--- src/rtl/autosym_pkg.sv ---
// Shared types and helpers for the autosymmetry input transform stage.
// Latency: n/a (package of types and combinational functions).
// Backpressure: n/a.
package autosym_pkg;

    localparam int N_IN_DEF  = 6;
    localparam int N_OUT_DEF = 6;

    typedef enum logic [1:0] {
        IDLE  = 2'd0,
        SWEEP = 2'd1,
        DRAIN = 2'd2
    } state_e;

    typedef logic [N_IN_DEF-1:0]  vec_t;
    typedef logic [N_OUT_DEF-1:0] yvec_t;
    typedef vec_t [N_OUT_DEF-1:0] mat_t;

    // GF(2) matrix-vector product: each output bit is the parity of x masked by its row.
    function automatic yvec_t xform(input vec_t x, input mat_t m);
        yvec_t y;
        for (int k = 0; k < N_OUT_DEF; k++) begin
            y[k] = ^(x & m[k]);
        end
        return y;
    endfunction

    // Identity row k; rows beyond the input width have no source bit and are zero.
    function automatic vec_t identity_row(input int unsigned k);
        return (k < N_IN_DEF) ? (vec_t'(1) << k) : '0;
    endfunction

endpackage

--- src/rtl/autosym_fifo.sv ---
// Synchronous first-word-fall-through FIFO, DEPTH entries of W bits.
// Latency: a word pushed at edge t is on head_dat_o from cycle t+1 when the FIFO was empty.
// Backpressure: pushes while full are ignored; head is held until popped.
// Ports: clk/rst_n; push_vld_i/push_dat_i write side; pop_i read side;
//        full_o/empty_o status; head_dat_o current head word (zero when empty).
module autosym_fifo #(
    parameter int W     = 12,
    parameter int DEPTH = 4
) (
    input  logic         clk,
    input  logic         rst_n,
    input  logic         push_vld_i,
    input  logic [W-1:0] push_dat_i,
    input  logic         pop_i,
    output logic         full_o,
    output logic         empty_o,
    output logic [W-1:0] head_dat_o
);

    localparam int AW = $clog2(DEPTH);

    logic [W-1:0] mem_q [DEPTH];
    logic [AW:0]  wr_q, wr_d;
    logic [AW:0]  rd_q, rd_d;
    logic         do_push;
    logic         do_pop;

    // Pointers carry one extra wrap bit so full and empty are distinguishable.
    assign empty_o    = (wr_q == rd_q);
    assign full_o     = (wr_q[AW] != rd_q[AW]) && (wr_q[AW-1:0] == rd_q[AW-1:0]);
    assign do_push    = push_vld_i && !full_o;
    assign do_pop     = pop_i && !empty_o;
    assign head_dat_o = empty_o ? '0 : mem_q[rd_q[AW-1:0]];

    always_comb begin
        wr_d = wr_q;
        rd_d = rd_q;
        if (do_push) wr_d = wr_q + {{AW{1'b0}}, 1'b1};
        if (do_pop)  rd_d = rd_q + {{AW{1'b0}}, 1'b1};
    end

    always_ff @(posedge clk or negedge rst_n) begin
        if (!rst_n) begin
            wr_q <= '0;
            rd_q <= '0;
        end else begin
            wr_q <= wr_d;
            rd_q <= rd_d;
        end
    end

    // Storage needs no reset: contents are only observed between push and pop.
    always_ff @(posedge clk) begin
        if (do_push) mem_q[wr_q[AW-1:0]] <= push_dat_i;
    end

endmodule

--- src/rtl/autosym_xform_stage.sv ---
// Input-side GF(2) transform stage: external vectors or an exhaustive sweep, x -> y = M*x, queued as {x,y}.
// Latency: pushed pair visible on out_* the cycle after the push edge when the queue was empty.
// Backpressure: in_ready/sweep stall on queue full only; out_* held while out_valid && !out_ready.
// Ports: in_valid/in_ready/in_x external vectors; cfg_we/cfg_row/cfg_data/cfg_err matrix programming;
//        sweep_start/sweep_busy/sweep_done sweep control; out_valid/out_ready/out_x/out_y result queue head.
module autosym_xform_stage
    import autosym_pkg::*;
#(
    parameter int N_IN  = N_IN_DEF,
    parameter int N_OUT = N_OUT_DEF,
    parameter int DEPTH = 4,
    localparam int RW   = (N_OUT > 1) ? $clog2(N_OUT) : 1
) (
    input  logic             clk,
    input  logic             rst_n,
    input  logic             in_valid,
    output logic             in_ready,
    input  logic [N_IN-1:0]  in_x,
    input  logic             cfg_we,
    input  logic [RW-1:0]    cfg_row,
    input  logic [N_IN-1:0]  cfg_data,
    output logic             cfg_err,
    input  logic             sweep_start,
    output logic             sweep_busy,
    output logic             sweep_done,
    output logic             out_valid,
    input  logic             out_ready,
    output logic [N_IN-1:0]  out_x,
    output logic [N_OUT-1:0] out_y
);

    localparam int W = N_IN + N_OUT;
    localparam logic [RW:0] N_OUT_W = (RW + 1)'(N_OUT);

    state_e                 state_q, state_d;
    logic [N_IN:0]          cnt_q, cnt_d;
    logic [N_OUT-1:0][N_IN-1:0] mat_q, mat_d;
    logic                   cfg_err_q, cfg_err_d;
    logic                   cfg_ok;
    logic                   push_vld;
    logic [N_IN-1:0]        push_x;
    logic [N_OUT-1:0]       push_y;
    logic                   fifo_full;
    logic                   fifo_empty;
    logic [W-1:0]           head_dat;

    always_comb begin
        state_d    = state_q;
        cnt_d      = cnt_q;
        push_vld   = 1'b0;
        push_x     = in_x;
        in_ready   = 1'b0;
        sweep_done = 1'b0;
        unique case (state_q)
            IDLE: begin
                in_ready = !fifo_full;
                push_vld = in_valid && !fifo_full;
                if (sweep_start) begin
                    state_d = SWEEP;
                    cnt_d   = '0;
                end
            end
            SWEEP: begin
                push_x = cnt_q[N_IN-1:0];
                if (!fifo_full) begin
                    push_vld = 1'b1;
                    cnt_d    = cnt_q + {{N_IN{1'b0}}, 1'b1};
                    if (cnt_q[N_IN-1:0] == '1) state_d = DRAIN;
                end
            end
            DRAIN: begin
                if (fifo_empty) begin
                    sweep_done = 1'b1;
                    state_d    = IDLE;
                end
            end
            default: state_d = IDLE;
        endcase
    end

    // The push uses the current matrix, so a same-cycle write only affects later pushes.
    assign push_y = xform(push_x, mat_q);

    assign cfg_ok    = (state_q == IDLE) && ({1'b0, cfg_row} < N_OUT_W);
    assign cfg_err_d = cfg_we && !cfg_ok;

    always_comb begin
        mat_d = mat_q;
        if (cfg_we && cfg_ok) mat_d[cfg_row] = cfg_data;
    end

    always_ff @(posedge clk or negedge rst_n) begin
        if (!rst_n) begin
            state_q   <= IDLE;
            cnt_q     <= '0;
            cfg_err_q <= 1'b0;
            for (int k = 0; k < N_OUT; k++) begin
                mat_q[k] <= identity_row(k);
            end
        end else begin
            state_q   <= state_d;
            cnt_q     <= cnt_d;
            cfg_err_q <= cfg_err_d;
            mat_q     <= mat_d;
        end
    end

    assign cfg_err    = cfg_err_q;
    assign sweep_busy = (state_q != IDLE);

    autosym_fifo #(
        .W     (W),
        .DEPTH (DEPTH)
    ) u_fifo (
        .clk        (clk),
        .rst_n      (rst_n),
        .push_vld_i (push_vld),
        .push_dat_i ({push_x, push_y}),
        .pop_i      (out_ready),
        .full_o     (fifo_full),
        .empty_o    (fifo_empty),
        .head_dat_o (head_dat)
    );

    assign out_valid = !fifo_empty;
    assign out_x     = head_dat[W-1:N_OUT];
    assign out_y     = head_dat[N_OUT-1:0];

endmodule

--- config.mk ---
export PLATFORM = asap7
export DESIGN_NAME = autosym_xform_stage
export DESIGN_NICKNAME = d
export VERILOG_FILES = /design/src/rtl/autosym_pkg.sv /design/src/rtl/autosym_fifo.sv /design/src/rtl/autosym_xform_stage.sv
export SDC_FILE = /design/constraint.sdc
export NUM_CORES = 1
export LEC_CHECK = 0
export ABC_AREA = 1
export BUFFER_PORTS_ARGS = -buffer_cell BUFx2_ASAP7_75t_R
export CAP_MARGIN = 20
export CELL_PAD_IN_SITES_DETAIL_PLACEMENT = 0
export CELL_PAD_IN_SITES_GLOBAL_PLACEMENT = 1
export CORE_MARGIN = 1
export CORE_UTILIZATION = 45
export CORNER = TC
export CTS_CLUSTER_SIZE = 40
export DETAILED_ROUTE_END_ITERATION = 10
export PLACE_DENSITY_LB_ADDON = 0.25
export SYNTH_ARGS = -nofsm -noshare
export SYNTH_HDL_FRONTEND = slang
export SYNTH_SLANG_ARGS = --single-unit
export TNS_END_PERCENT = 10
--- constraint.sdc ---
# times in ps, capacitances in fF
create_clock -name clk -period 480 [get_ports clk]
set_clock_uncertainty 10 [all_clocks]
set_input_delay 0 -clock clk [delete_from_list [all_inputs] [get_ports clk]]
set_output_delay 0 -clock clk [all_outputs]
set_load 1 [all_outputs]
# == Word level (Yosys, flattened, before mapping) ==
# Memory sizes are Yosys's and may differ from the RTL's.
# Cells that the tools add are included.
# classes
add_sub_neg,3
n_lt_le_gt_ge,3
n_eq_ne,10
mux,20
bitwise_logic,6
reduce_logical,22
# ops
operator,n
$and A6 B6 Y6,6
$bwmux W36,1
$reduce_xor A6 Y1,6
$demux W6 S3,1
$mux W7,2
$pmux W7 S2,1
$mux W12,1
$mux W6,2
$logic_and A1 B1 Y1,8
$mux W2,4
$add A7 B1 Y7 const B,1
$add A3 B1 Y3 const B,2
$eq A6 B6 Y1 const B,1
$mux W1,6
$ne A2 B2 Y1 const B,3
$pmux W2 S3,1
$lt A3 B4 Y1 const B,1
$reduce_and A4 Y1,1
$reduce_bool A2 Y1,2
$eq A3 B3 Y1,1
$ge A3 B1 Y1 const B,1
$logic_not A1 Y1,3
$lt A3 B3 Y1 const B,1
$reduce_and A3 Y1,1
other kinds (7),7
# word_totals
regBits,52
ramBits,48
output_inout_bits,17
memories,1
# mem_list
memory,depth,word_bits,read_ports,rd_clocked_by_memory_dff,wr,line,source
u_fifo.mem_q,4,12,1,0,1,autosym_fifo.sv:22,logic [W-1:0] mem_q [DEPTH];

# == Longest topological paths before layout ==
# Gate-level depths: netlist of the first run.
# logic_depth
ltp_word,8
depth_mapped,10
ltp_nobuf,8

# == By module ==
# From an unflattened synthesis of the first run, not the netlist that was laid out.
# hier_totals
cells_unflattened,741
hier_area_um2,100.544
# by_module_without_submodules
module,instances,cells_each,area_each_um2,seq_area_each_um2
autosym_fifo,1,380,52.328,16.271
autosym_xform_stage,1,361,48.216,17.059

# == Worst setup path before layout of the first run ==
# No wires, ideal clock.
# synth_timing
kind,register -> register
startpoint,register u_fifo.wr_q[1]
endpoint,memory u_fifo.mem_q[1][11]
setup_ps,21.4
arrival_ps,287.1
required_ps,448.6
slack_ps,161.5
stages_incl_launch_ff,10
path_buffers,2
period_less_slack_ps,318.5
path_cell_list,DFFASRHQNx1 -> XOR2x1 -> NOR2x2 -> NAND2x2 -> INVx2 -> OR3x2 -> BUFx6f -> BUFx6f -> OR3x1 -> OAI21x1
# synth_via
elab_chain_len,8
# synth_lines
item,line,source
from (decl),autosym_fifo.sv:23,"logic [AW:0] wr_q, wr_d;"
from (signal assigned),autosym_fifo.sv:47,wr_q <= wr_d;
$eq A2 B2 Y1,autosym_fifo.sv:30,assign full_o = (wr_q[AW] != rd_q[AW]) && (wr_q[AW-1:0] == rd_q[AW-1:0]);
$logic_and A1 B1 Y1,autosym_fifo.sv:30,
$logic_not A1 Y1,"autosym_fifo.sv:31, autosym_xform_stage.sv:57",
$logic_and A1 B1 Y1,autosym_xform_stage.sv:57,push_vld = in_valid && !fifo_full;
$pmux W1 S2,autosym_xform_stage.sv:54,unique case (state_q)
$logic_and A1 B1 Y1,autosym_fifo.sv:31,assign do_push = push_vld_i && !full_o;
$mux W1,autosym_fifo.sv:54,if (do_push) mem_q[wr_q[AW-1:0]] <= push_dat_i;
$mux W1 (not written as such),autosym_fifo.sv:54,
to (decl),autosym_fifo.sv:22,
# Parallel ways exist; a longest one is shown, timed or not.

# == Final worst setup path of the first run ==
# layout_timing
startpoint,register state_q[1]
endpoint,memory u_fifo.mem_q[2][2]
# layout_via
elab_chain_len,5
# layout_lines
item,line,source
from (decl),autosym_xform_stage.sv:35,"state_e state_q, state_d;"
from (signal assigned),autosym_xform_stage.sv:101,state_q <= state_d;
$eq A2 B1 Y1 / $logic_not A2 Y1 (equally long branches),autosym_xform_stage.sv:54,
$pmux W1 S2,autosym_xform_stage.sv:54,
$logic_and A1 B1 Y1,autosym_fifo.sv:31,
$mux W1,autosym_fifo.sv:54,
$mux W1 (not written as such),autosym_fifo.sv:54,
# Parallel ways exist; a longest one is shown, timed or not.

==> summary.md, run 1 <==
| Metric | Value |
|---|---|
| Max-Cap Viols | `0` |
| Int Power | `1041 µW` |
| Core area | `183.7 µm²` |
| Critical Path, Cell by Cell | `INVx4 -> NOR2x1 -> NAND2x1 -> AO21x1 -> XNOR2x2 -> AOI21x1 -> NOR2x1 -> AOI21x1` |
| Non-Filler Instances | `853` |
| Clock root cell | `BUFx4` |
| Crit path buf inv count | `1` |
| R2r setup slk | `105 ps` |
| Vias per inst | `6.392` |
| Clk sinks | `99` |
| Mean post-synth cell area | `0.1348 µm²` |
| Number of synthesized register bits | `99` |
| Crit path from | `state_q[1]$_DFFE_PN0P_` |
| Worst-Margin Slew | `161.7 ps` |
| Sw Share | `40.86%` |
| CTS tree | `built` |
| Most used DFF post-synth | `DFFASRHQNx1` |
| P per Cell Area | `18360 nW/µm²` |
| Syn-to-layout area delta | `13.95%` |
| Die area | `245.6 µm²` |
| CTS resizes | `0` |
| Worst hold path class | `in -> reg` |
| Final instance area | `95.85 µm²` |
| Gpl congestion | `0.5731` |
| Starting DRC count in detailed routing | `127` |
| Io pins | `38` |
| Setup-failing EPs final | `0` |
| Critical Path AT | `417 ps` |
| Leakage | `0.06589 µW` |
| Overflow after GRT | `0` |
| First-pass DRT Iterations | `3` |
| Die Span X | `15.67 µm` |
| Fmax | `2.670 GHz` |
| CTS clk-pin slew, worst paths | `31 ps` |
| Post-synth ARST share | `51.52%` |
| Flop pwr share | `30.7%` |
| Top Family by Delay on Critical Path | `flip-flops` |
| Critical path type | `reg -> reg` |
| Drt total wl | `1550 µm` |
| WHS Endpoint | `mat_q[8]$_DFFE_PN0P_` |
| Total global routing track utilization | `7.928%` |
| Max-slew violations | `0` |
| Critical path's slowest cell | `DFFASRHQNx1` |
| Post-route clock period utilization | `78.04%` |
| Finished Core Util | `52.17%` |
| CTS max path bufs | `2` |
| Post-DP Area | `89.55 µm²` |
| TNS Setup | `0 ps` |
| Starting Density | `45.79%` |
| DRT antenna net count | `0` |
| Clk network pwr share | `11.1%` |
| CTS HTree Levels | `3` |
| Die height | `15.67 µm` |
| Diode count | `0` |
| Post-Syn Area | `84.11 µm²` |
| Critical Path RT | `522 ps` |
| Worst R2R End | `u_fifo.mem_q[2][2]$_DFFE_PP_` |
| Comb power frac | `58.2%` |
| Nets | `769` |
| RSZ-0062 raised after global routing | `no` |
| WHS Path Cells | `5` |
| Post-CTS Setup Inserts | `0` |
| Post-Syn Instances | `624` |
| Post-DR wirelength/cell | `1.817 µm` |
| Min-Delay Startpoint | `cfg_data[2]` |
| Maximum VDD drop | `4102 µV` |
| Total power | `1760 µW` |
| Worst reg-to-reg path cell count | `8` |
| Normalized max-slew margin | `49.47%` |
| Share of cells above drive strength 1 | `28.42%` |
| Synth warn | `1` |
| Post-detail-place hpwl | `1154 µm` |
| IO buf count | `37` |
| Outcome | `completed` |
| # placed instances | `788` |
| DRC viols | `0` |
| Unique masters post-synth | `31` |
| Vias in the first global route | `5072` |
| Largest net degree at the start of global routing | `33` |
| DR vias | `5452` |
| Min Tclk post-route | `374.6 ps` |
| Std cell rows | `50` |
| Inserted Clock Buffers | `9` |
| Worst Setup Start Kind | `flip-flop` |
| Worst r2r src | `state_q[1]$_DFFE_PN0P_` |
| Endpoints failing hold | `0` |
| Critical path capture point type | `flip-flop` |
| Seq/Total Area, Yosys | `39.63%` |
| Psw | `719.2 µW` |
| Worst-Skew Late Latency | `67 ps` |
| Slowest stage delay, CP | `105 ps` |
| First-pass GRT wire length | `2493 µm` |
| Top fanout value on the critical path | `9` |
| Cts-stage hold buffer count | `48` |
-- per-stage QoR --
step	setup slack (ps)	hold WS, ps
final	105.4	1.469
after global routing	89.58	0.7709
after CTS	105.5	0.08867
after detailed placement	110.7	17.10
after global placement	113.6	16.22
after floorplan	161.5	-36.67
-- flip-flops by register name, summed over array words and instances, names as in the netlist --
name and cells:
u_fifo.wr_q 3, mat_q 36, cfg_err 1, u_fifo.mem_q 48, state_q 2, cnt_q 6, u_fifo.rd_q 3
-- per-layer routing --
layer  routed length [µm]  track usage [%]  vias to the layer above
M7                      0                0                        -
M6                      0                0                        0
M5                     33            2.025                        0
M4                     81            1.626                       32
M3                    793            16.31                      206
M2                    642            18.53                     2993
M1                      -                -                     2221
-- how the worst max path moves through the flow --
stage                               endpoint  slack [ps]  depth (start not counted)
5_1_grt         u_fifo.mem_q[0][2]$_DFFE_PP_          90                          8
2_1_floorplan  u_fifo.mem_q[1][11]$_DFFE_PP_         162                          9
6_report        u_fifo.mem_q[2][2]$_DFFE_PP_         105                          8
3_5_place_dp    u_fifo.mem_q[0][2]$_DFFE_PP_         111                          8
4_1_cts         u_fifo.mem_q[0][2]$_DFFE_PP_         105                          8
3_3_place_gp    u_fifo.mem_q[0][2]$_DFFE_PP_         114                          8
-- area by class of cell --
cell class	count	area [µm²]
Tie cell	51	2.231
Multi-Input combinational cell	418	44.47
Timing Repair Buffer	91	6.707
Clock buffer	14	2.552
Clock inverter	2	0.1750
Sequential cell	99	33.33
Inverter	78	3.470
Fill cell	940	87.86
Tap cell	100	2.916
-- power by group through the flow --
stage	combinational [µW]	sequential, µW	clock (µW)
2_1_floorplan	911	537	0
3_3_place_gp	996	549	0
3_5_place_dp	1010	551	0
4_1_cts	1030	541	198
5_1_grt	1080	548	204
6_report	1020	540	196
-- Yosys cell counts (2+ instances only) --
| library cell | n | area, µm² |
|---|---|---|
| BUFx3 | 9 | 0.7873 |
| DFFASRHQNx1 | 51 | 19.33 |
| OA21x2 | 41 | 4.184 |
| OR3x1 | 12 | 1.050 |
| NOR2x1 | 68 | 5.949 |
| AO22x1 | 12 | 1.575 |
| AND3x1 | 12 | 1.050 |
| NOR2x2 | 5 | 0.7290 |
| BUFx6f | 8 | 1.166 |
| XOR2x1 | 2 | 0.3499 |
| AO21x1 | 62 | 5.424 |
| AOI21x1 | 59 | 6.882 |
| NAND2x1 | 42 | 3.674 |
| INVx1 | 76 | 3.324 |
| XNOR2x2 | 20 | 3.208 |
| DFFHQNx1 | 48 | 14.00 |
| OAI21x1 | 38 | 4.432 |
| BUFx2 | 10 | 0.7290 |
| XOR2x2 | 21 | 3.368 |
| NOR3x1 | 3 | 0.4811 |
| AND2x2 | 15 | 1.312 |
-- cells by family (layout without fill, tap and decap cells) --
kind of cell	after synthesis	in the layout	share of synthesized area, %
AO/OA/AOI/OAI	214	214	27.09
XOR/XNOR	43	43	8.234
buffers and inverters	106	185	7.454
flip-flops	99	99	39.63
other	1	51	0.05200
AND/OR/NAND/NOR	161	161	17.54
-- cells in the final DEF, fill, tap and decap left out, types with 3 or more instances in the layout --
cell type / n
BUFx2: 86
NOR2x1: 68
OR3x1: 12
AO21x1: 62
TIEHIx1: 51
AND2x2: 15
AOI21x1: 59
DFFASRHQNx1: 51
BUFx3: 5
NOR2x2: 5
OA21x2: 41
OAI21x1: 38
BUFx24: 3
XNOR2x2: 20
INVx1: 76
DFFHQNx1: 48
BUFx4: 9
NOR3x1: 3
NAND2x1: 42
XOR2x2: 21
AO22x1: 12
AND3x1: 12
-- worst reg2reg max path: cells and delay by family, from the launching register on --
kind	cells	stage delay, ps
AO/OA/AOI/OAI	3	67
AND/OR/NAND/NOR	3	100
flip-flops	1	105
XOR/XNOR	1	39
buffers and inverters	1	38
No activity file was read; power rests on OpenSTA's default activity.
==> inputs of run 2 (changes only) <==
--- a/config.mk
+++ b/config.mk
@@ -5,7 +5,7 @@
 export SDC_FILE = /design/constraint.sdc
 export NUM_CORES = 1
 export LEC_CHECK = 0
-export ABC_AREA = 1
+export ABC_AREA = 0
 export BUFFER_PORTS_ARGS = -buffer_cell BUFx2_ASAP7_75t_R
 export CAP_MARGIN = 20
 export CELL_PAD_IN_SITES_DETAIL_PLACEMENT = 0
==> constraint.sdc (replaced) <==
# times in ps, capacitances in fF
create_clock -name clk -period 340 [get_ports clk]
set_clock_uncertainty 10 [all_clocks]
set_input_delay 0 -clock clk [delete_from_list [all_inputs] [get_ports clk]]
set_output_delay 0 -clock clk [all_outputs]
set_load 1 [all_outputs]
==> run 2 against run 1 <==
Worst setup slack lost 100 ps. First-iteration DRC count grew 61%. Combinational power grew 67%. Non-clock buffer count grew 53. Core utilization grew 0.68 points. Worst hold slack gained 3.7 ps. Global-route usage grew 1.4 points. Flip-flop and latch count is the same. Clock-buffer cell count shrank 3. Critical endpoint is now u_fifo.mem_q[2][3]$_DFFE_PP_. Largest cell class unchanged. Highest routed layer unchanged.
==> summary.md, run 2 <==
| Metric | Value |
|---|---|
| Number of flip-flops in the largest register | `48 (unchanged)` |
| Most frequent cells in the layout | `115 x NAND2x1, 104 x BUFx2, 79 x OA211x2 (was 86 x BUFx2, 76 x INVx1, 68 x NOR2x1)` |
| IO buf count | `37 (unchanged)` |
| Largest net degree at the start of global routing | `51 (was 33)` |
| Post-Syn Area | `93.31 µm² (was 84.11 µm²)` |
| Total global routing track utilization | `9.284% (was 7.928%)` |
| Starting Density | `45.40% (was 45.79%)` |
| Max-Cap Viols | `0 (unchanged)` |
| Seq/Total Area, Yosys | `35.72% (was 39.63%)` |
| Die area | `269.0 µm² (was 245.6 µm²)` |
| CTS HTree Levels | `3 (unchanged)` |
| Critical Path, Cell by Cell | `INVx2 -> BUFx6f -> OR4x1 -> AO221x1 -> OA211x2 -> OR4x1 -> OA211x2 (was INVx4 -> NOR2x1 -> NAND2x1 -> AO21x1 -> XNOR2x2 -> AOI21x1 -> NOR2x1 -> AOI21x1)` |
| First-pass GRT wire length | `3178 µm (was 2493 µm)` |
| Synth area leaders | `DFFASRHQNx1 21%, DFFHQNx1 15%, NAND2x1 11% (was DFFASRHQNx1 23%, DFFHQNx1 17%, AOI21x1 8.2%)` |
| Post-detail-place hpwl | `1367 µm (was 1154 µm)` |
| Number of synthesized register bits | `99 (unchanged)` |
| TNS Setup | `0 ps (unchanged)` |
| Maximum VDD drop | `6118 µV (was 4102 µV)` |
| Worst-Margin Slew | `170.2 ps (was 161.7 ps)` |
| Core area | `205.5 µm² (was 183.7 µm²)` |
| DR vias | `6915 (was 5452)` |
| Max-slew violations | `0 (unchanged)` |
| R2r setup slk | `3 ps (was 105 ps)` |
| Io pins | `38 (unchanged)` |
| Post-DR wirelength/cell | `2.100 µm (was 1.817 µm)` |
| Overflow after GRT | `0 (unchanged)` |
| Clk sinks | `99 (unchanged)` |
| Nets | `872 (was 769)` |
| Fmax | `2.966 GHz (was 2.670 GHz)` |
| Starting DRC count in detailed routing | `204 (was 127)` |
| Slowest stage delay, CP | `71 ps (was 105 ps)` |
| Worst Setup Start Kind | `flip-flop (unchanged)` |
| DRC viols | `0 (unchanged)` |
| Std cell rows | `53 (was 50)` |
| Gpl congestion | `0.5613 (was 0.5731)` |
| Yosys top cell area share | `20.72% (was 22.98%)` |
| Worst-Skew Late Latency | `68 ps (was 67 ps)` |
| Min Tclk post-route | `337.1 ps (was 374.6 ps)` |
| Inserted Clock Buffers | `9 (unchanged)` |
| Setup-failing EPs final | `0 (unchanged)` |
| Unique masters post-synth | `34 (was 31)` |
| Critical Path RT | `394 ps (was 522 ps)` |
| Clock root cell | `BUFx4 (unchanged)` |
| First-pass DRT Iterations | `4 (was 3)` |
| Worst r2r src | `state_q[1]$_DFFE_PN0P_ (unchanged)` |
| Endpoints failing hold | `0 (unchanged)` |
| Critical path capture point type | `flip-flop (unchanged)` |
| Outcome | `completed (unchanged)` |
| Post-route clock period utilization | `99.15% (was 78.04%)` |
| Post-Syn Instances | `695 (was 624)` |
| RSZ-0062 raised after global routing | `yes (was no)` |
| Hold WS | `5.191 ps (was 1.469 ps)` |
| CTS max path bufs | `2 (unchanged)` |
| Die height | `16.40 µm (was 15.67 µm)` |
| Die Span X | `16.40 µm (was 15.67 µm)` |
| Vias per inst | `7.188 (was 6.392)` |
| Commonest non-fill, non-tap cell in the layout | `NAND2x1 (was BUFx2)` |
| Leakage | `0.08331 µW (was 0.06589 µW)` |
| Worst hold path class | `in -> reg (unchanged)` |
| DRT antenna net count | `0 (unchanged)` |
| Syn-to-layout area delta | `16.42% (was 13.95%)` |
| Critical Path AT | `391 ps (was 417 ps)` |
| Most used DFF post-synth | `DFFASRHQNx1 (unchanged)` |
| Critical path's slowest cell | `DFFASRHQNx1 (unchanged)` |
| Drt total wl | `2020 µm (was 1550 µm)` |
| Top fanout value on the critical path | `25 (was 9)` |
| Top cells by count, synth | `115 x NAND2x1, 79 x OA211x2, 74 x OA21x2, 56 x INVx1, 51 x DFFASRHQNx1 (was 76 x INVx1, 68 x NOR2x1, 62 x AO21x1, 59 x AOI21x1, 51 x DFFASRHQNx1)` |
| Share of cells above drive strength 1 | `45.68% (was 28.42%)` |
| WHS Path Cells | `5 (unchanged)` |
| Post-synth ARST share | `51.52% (unchanged)` |
| Worst reg-to-reg path cell count | `7 (was 8)` |
| P per Cell Area | `24650 nW/µm² (was 18360 nW/µm²)` |
| Min-Delay Startpoint | `cfg_data[2] (unchanged)` |
| CTS tree | `built (unchanged)` |
| Critical path type | `reg -> reg (unchanged)` |
| Diode count | `0 (unchanged)` |
| Mean post-synth cell area | `0.1343 µm² (was 0.1348 µm²)` |
| Top-count cell post-synth | `NAND2x1 (was INVx1)` |
| Worst R2R End | `u_fifo.mem_q[2][3]$_DFFE_PP_ (was u_fifo.mem_q[2][2]$_DFFE_PP_)` |
| Fill count | `1123 (was 940)` |
| WHS Endpoint | `mat_q[14]$_DFFE_PN1P_ (was mat_q[8]$_DFFE_PN0P_)` |
| Normalized max-slew margin | `46.80% (was 49.47%)` |
| Vias in the first global route | `6416 (was 5072)` |
| Area leader, netlist | `DFFASRHQNx1 (unchanged)` |
| Synth warn | `1 (unchanged)` |
| CTS clk-pin slew, worst paths | `31 ps (about the same)` |
-- run 2: cell types whose count changed in the layout (fill, tap and decap cells not counted), sizes merged, moves of 44 or more --
cell	previous run	this run
OR4	0	46
NOR2	73	24
AOI21	59	1
AO21	62	18
NAND2	43	116
OA211	0	79
BUF	105	155
-- run 2: worst max-delay path by stage --
stage                                          start                            end  cells past startpoint
after detailed placement      state_q[1]$_DFFE_PN0P_           cnt_q[4]$_DFFE_PN0P_                      8
after floorplan           u_fifo.wr_q[0]$_DFFE_PN0P_  u_fifo.mem_q[2][10]$_DFFE_PP_                      8
after global placement        state_q[1]$_DFFE_PN0P_           cnt_q[4]$_DFFE_PN0P_                      8
after CTS                 u_fifo.rd_q[1]$_DFFE_PN0P_                       out_y[4]                      5
after global routing          state_q[0]$_DFFE_PN0P_   u_fifo.mem_q[2][5]$_DFFE_PP_                      8
final                         state_q[1]$_DFFE_PN0P_   u_fifo.mem_q[2][3]$_DFFE_PP_                      7
-- run 2: final cells by class --
cell class	instances	area, µm²	share of cell area, %
inverters	58	2.595	2.389
flip-flops and latches	99	33.33	30.68
clock buffers	11	1.429	1.315
clock inverters	5	0.4374	0.4026
well taps	106	3.091	2.845
multi-input cells	488	53.26	49.03
tie cells	51	2.231	2.053
repair buffers	144	12.26	11.29
-- run 2: cell families after synthesis --
logic type	Yosys count	share of synthesized area (%)
and+or+nand+nor	244	23.86
AOI/OAI and AO/OA	223	29.56
buffers and inverters	107	7.187
DFF	99	35.72
xor gates and xnor gates	21	3.625
other	1	0.04688
-- run 2: worst max-delay path: cells and delay by family, from the launching register on --
| family | cells | cell delay [ps] |
|---|---|---|
| AOI/OAI and AO/OA | 3 | 122 |
| buffers and inverters | 2 | 46 |
| and+or+nand+nor | 2 | 79 |
| DFF | 1 | 71 |
-- run 2: power by group --
part           leakage (µW)  switching, µW  internal (µW)  total (µW)
logic                0.0604            808            890        1700
clock network       0.00237            124           87.7         212
registers            0.0205            144            624         768
-- run 2: repair_timing --
action,4_1_cts,5_1_grt
hold buffers,66,0
pin swaps,0,12
hold endpoints to repair,106,0
setup buffers,1,1
resized for setup,5,8
setup endpoints to repair,34,27
cloned,1,0
-- run 2: routing by layer --
metal  vias up  share of wire, %  track usage, %  wire length (µm)
M6           0                 0               0                 0
M2        3838                40           21.39               804
M5           0               2.2           2.298                45
M7           -                 0               0                 0
M4          38               5.9           1.875               120
M1        2726                 -               -                 -
M3         313                52           19.50              1048
-- run 2: stage by stage --
step           worst slack (ps)  utilization [%]  cell area (µm²)  total power (µW)  instances
3_3_place_gp              2.369            49.23            101.2              2404        877
5_1_grt                 -0.8811            52.85            108.6              2783        962
6_report                  2.882            52.85            108.6              2678        962
3_5_place_dp            -0.5741            49.23            101.2              2424        877
2_1_floorplan             2.553                -            95.50              2176        745
4_1_cts                  0.8325            52.67            108.3              2672        961
==> inputs of run 3 (changes only) <==
--- a/config.mk
+++ b/config.mk
@@ -8,7 +8,7 @@
 export ABC_AREA = 0
 export BUFFER_PORTS_ARGS = -buffer_cell BUFx2_ASAP7_75t_R
 export CAP_MARGIN = 20
-export CELL_PAD_IN_SITES_DETAIL_PLACEMENT = 0
+export CELL_PAD_IN_SITES_DETAIL_PLACEMENT = 1
 export CELL_PAD_IN_SITES_GLOBAL_PLACEMENT = 1
 export CORE_MARGIN = 1
 export CORE_UTILIZATION = 45
==> run 3 against run 2 <==
Via count is 3.1% higher. Clock power is 13% higher. Register-to-register slack hardly changed.
==> summary.md, run 3 (synthesis results as in run 2) <==
| Metric | Value |
|---|---|
| Nets | `872 (unchanged)` |
| Worst hold path class | `in -> reg (unchanged)` |
| Worst Setup Start Kind | `flip-flop (unchanged)` |
| Psw | `1091 µW (was 1076 µW)` |
| Largest net degree at the start of global routing | `51 (unchanged)` |
| Setup-failing EPs final | `0 (unchanged)` |
| Fmax | `2.957 GHz (was 2.966 GHz)` |
| Drt total wl | `2179 µm (was 2020 µm)` |
| Syn-to-layout area delta | `16.53% (was 16.42%)` |
| Sw Share | `40.15% (was 40.18%)` |
| Leakage | `0.08339 µW (was 0.08331 µW)` |
| GRT M2 Usage | `23.02% (was 21.39%)` |
| Overflow after GRT | `0 (unchanged)` |
| R2r setup slk | `2 ps (was 3 ps)` |
| M4 WL | `134 µm (was 120 µm)` |
| Vias in the first global route | `6849 (was 6416)` |
| CTS max path bufs | `2 (unchanged)` |
| Inserted Clock Buffers | `9 (unchanged)` |
| DRC viols | `0 (unchanged)` |
| Die area | `269.0 µm² (unchanged)` |
| First-pass DRT Iterations | `4 (unchanged)` |
| Finished Core Util | `52.90% (was 52.85%)` |
| Commonest non-fill, non-tap cell in the layout | `NAND2x1 (unchanged)` |
| Maximum VDD drop | `5789 µV (was 6118 µV)` |
| P per Cell Area | `24980 nW/µm² (was 24650 nW/µm²)` |
| Routing usage on M3 | `21.80% (was 19.50%)` |
| DR vias | `7130 (was 6915)` |
| RSZ-0062 raised after global routing | `yes (unchanged)` |
| Number of flip-flops in the largest register | `48 (unchanged)` |
| Diode count | `0 (unchanged)` |
| CTS clk-pin slew, worst paths | `31 ps (about the same)` |
| Worst-Margin Slew | `175.5 ps (was 170.2 ps)` |
| Flop pwr share | `28.3% (was 28.7%)` |
| Starting DRC count in detailed routing | `216 (was 204)` |
| Core area | `205.5 µm² (unchanged)` |
| Std cell rows | `53 (unchanged)` |
| Endpoints failing hold | `0 (unchanged)` |
| Post-DR wirelength/cell | `2.265 µm (was 2.100 µm)` |
| Comb power frac | `62.8% (was 63.4%)` |
| CTS tree | `built (unchanged)` |
| First-pass GRT wire length | `3476 µm (was 3178 µm)` |
| Vias per inst | `7.412 (was 7.188)` |
| Top fanout value on the critical path | `9 (was 25)` |
| CTS HTree Levels | `3 (unchanged)` |
| Clk network pwr share | `8.8% (was 7.9%)` |
| Critical path capture point type | `flip-flop (unchanged)` |
| Total global routing track utilization | `10.10% (was 9.284%)` |
| PnR worst setup slack | `1.775 ps (was 2.882 ps)` |
| GR Util M4 | `1.610% (was 1.875%)` |
| Die height | `16.40 µm (unchanged)` |
| Most frequent cells in the layout | `115 x NAND2x1, 103 x BUFx2, 79 x OA211x2 (was 115 x NAND2x1, 104 x BUFx2, 79 x OA211x2)` |
| Normalized max-slew margin | `45.15% (was 46.80%)` |
| Max-Cap Viols | `0 (unchanged)` |
| Critical Path RT | `395 ps (was 394 ps)` |
| Outcome | `completed (unchanged)` |
| Min Tclk post-route | `338.2 ps (was 337.1 ps)` |
| Int Power | `1626 µW (was 1602 µW)` |
| Critical Path AT | `393 ps (was 391 ps)` |
| Clk sinks | `99 (unchanged)` |
| Post-detail-place hpwl | `1471 µm (was 1367 µm)` |
| Gpl congestion | `0.5613 (unchanged)` |
| Worst-Skew Late Latency | `67 ps (was 68 ps)` |
| Pre-CTS setup slack | `-2.660 ps (was -0.5741 ps)` |
| Share of cells above drive strength 1 | `45.44% (was 45.68%)` |
| Wire length on M2 | `855 µm (was 804 µm)` |
| IO buf count | `37 (unchanged)` |
| Starting Density | `45.40% (unchanged)` |
| Max-slew violations | `0 (unchanged)` |
| Die Span X | `16.40 µm (unchanged)` |
| Clock root cell | `BUFx4 (unchanged)` |
| Gr busiest metal | `M2 (unchanged)` |
| Critical path type | `reg -> reg (unchanged)` |
| DR WL M3 | `1139 µm (was 1048 µm)` |
| DRT antenna net count | `0 (unchanged)` |
| Io pins | `38 (unchanged)` |
| Post-route clock period utilization | `99.48% (was 99.15%)` |
run 3: power by group through the flow:
stage / clock [µW] / combinational [µW] / sequential (µW)
detailed placement: 0 / 1650 / 787
CTS: 242 / 1700 / 771
finish: 240 / 1710 / 770
global placement: 0 / 1620 / 783
floorplan: 0 / 1410 / 765
global route: 251 / 1790 / 781
run 3: final cells by class:
type / count / area (µm²)
tap: 106 / 3.091
inverter: 58 / 2.595
sequential: 99 / 33.33
fill: 1449 / 96.81
tie: 51 / 2.231
clock inverter: 4 / 0.3353
multi-input combinational: 488 / 53.23
timing repair buffer: 144 / 12.06
clock buffer: 12 / 1.866
run 3: critical path, stage by stage, from the launching register on:
cell         delay [ps]
DFFASRHQNx1          65
BUFx6f               25
BUFx4                34
OR4x1                42
OA211x2              42
OA211x2              40
OR4x1                39
OA211x2              36
run 3: per-stage QoR:
stage	area [µm²]	hold WS [ps]	instances	TNS, ps	power (µW)
2_1_floorplan	95.50	-36.67	745	0	2176
3_3_place_gp	101.2	17.00	877	0	2404
3_5_place_dp	101.2	18.43	877	-5.340	2436
4_1_cts	108.6	1.185	961	0	2715
5_1_grt	108.7	0.9406	962	-28.24	2820
6_report	108.7	5.176	962	0	2717
run 3: routing by layer:
metal	share of wire, %	vias up
M1	-	2727
M2	39	4070
M3	52	297
M4	6.1	36
M5	2.2	0
M6	0	0
M7	0	-
run 3: what timing repair did:
action | CTS | global route
hold buffers | 65 | 0
setup endpoints to repair | 36 | 38
endpoints found under the hold margin | 106 | 0
gates cloned | 2 | 0
gates resized for setup | 4 | 3
pin swaps | 1 | 3
setup buffers | 1 | 1
run 3: path summary, 6_finish.rpt:
path,from,end,cells after the start
worst max-delay path,state_q[0]$_DFFE_PN0P_,u_fifo.mem_q[2][0]$_DFFE_PP_,7
worst min register to register,u_fifo.mem_q[2][11]$_DFFE_PP_,u_fifo.mem_q[2][11]$_DFFE_PP_,2
worst min-delay path,in_x[3],u_fifo.mem_q[3][9]$_DFFE_PP_,4
max in group asynchronous,rst_n,mat_q[35]$_DFFE_PN1P_,6
worst max register to register,state_q[0]$_DFFE_PN0P_,u_fifo.mem_q[2][0]$_DFFE_PP_,7
min in group asynchronous,rst_n,mat_q[12]$_DFFE_PN0P_,7
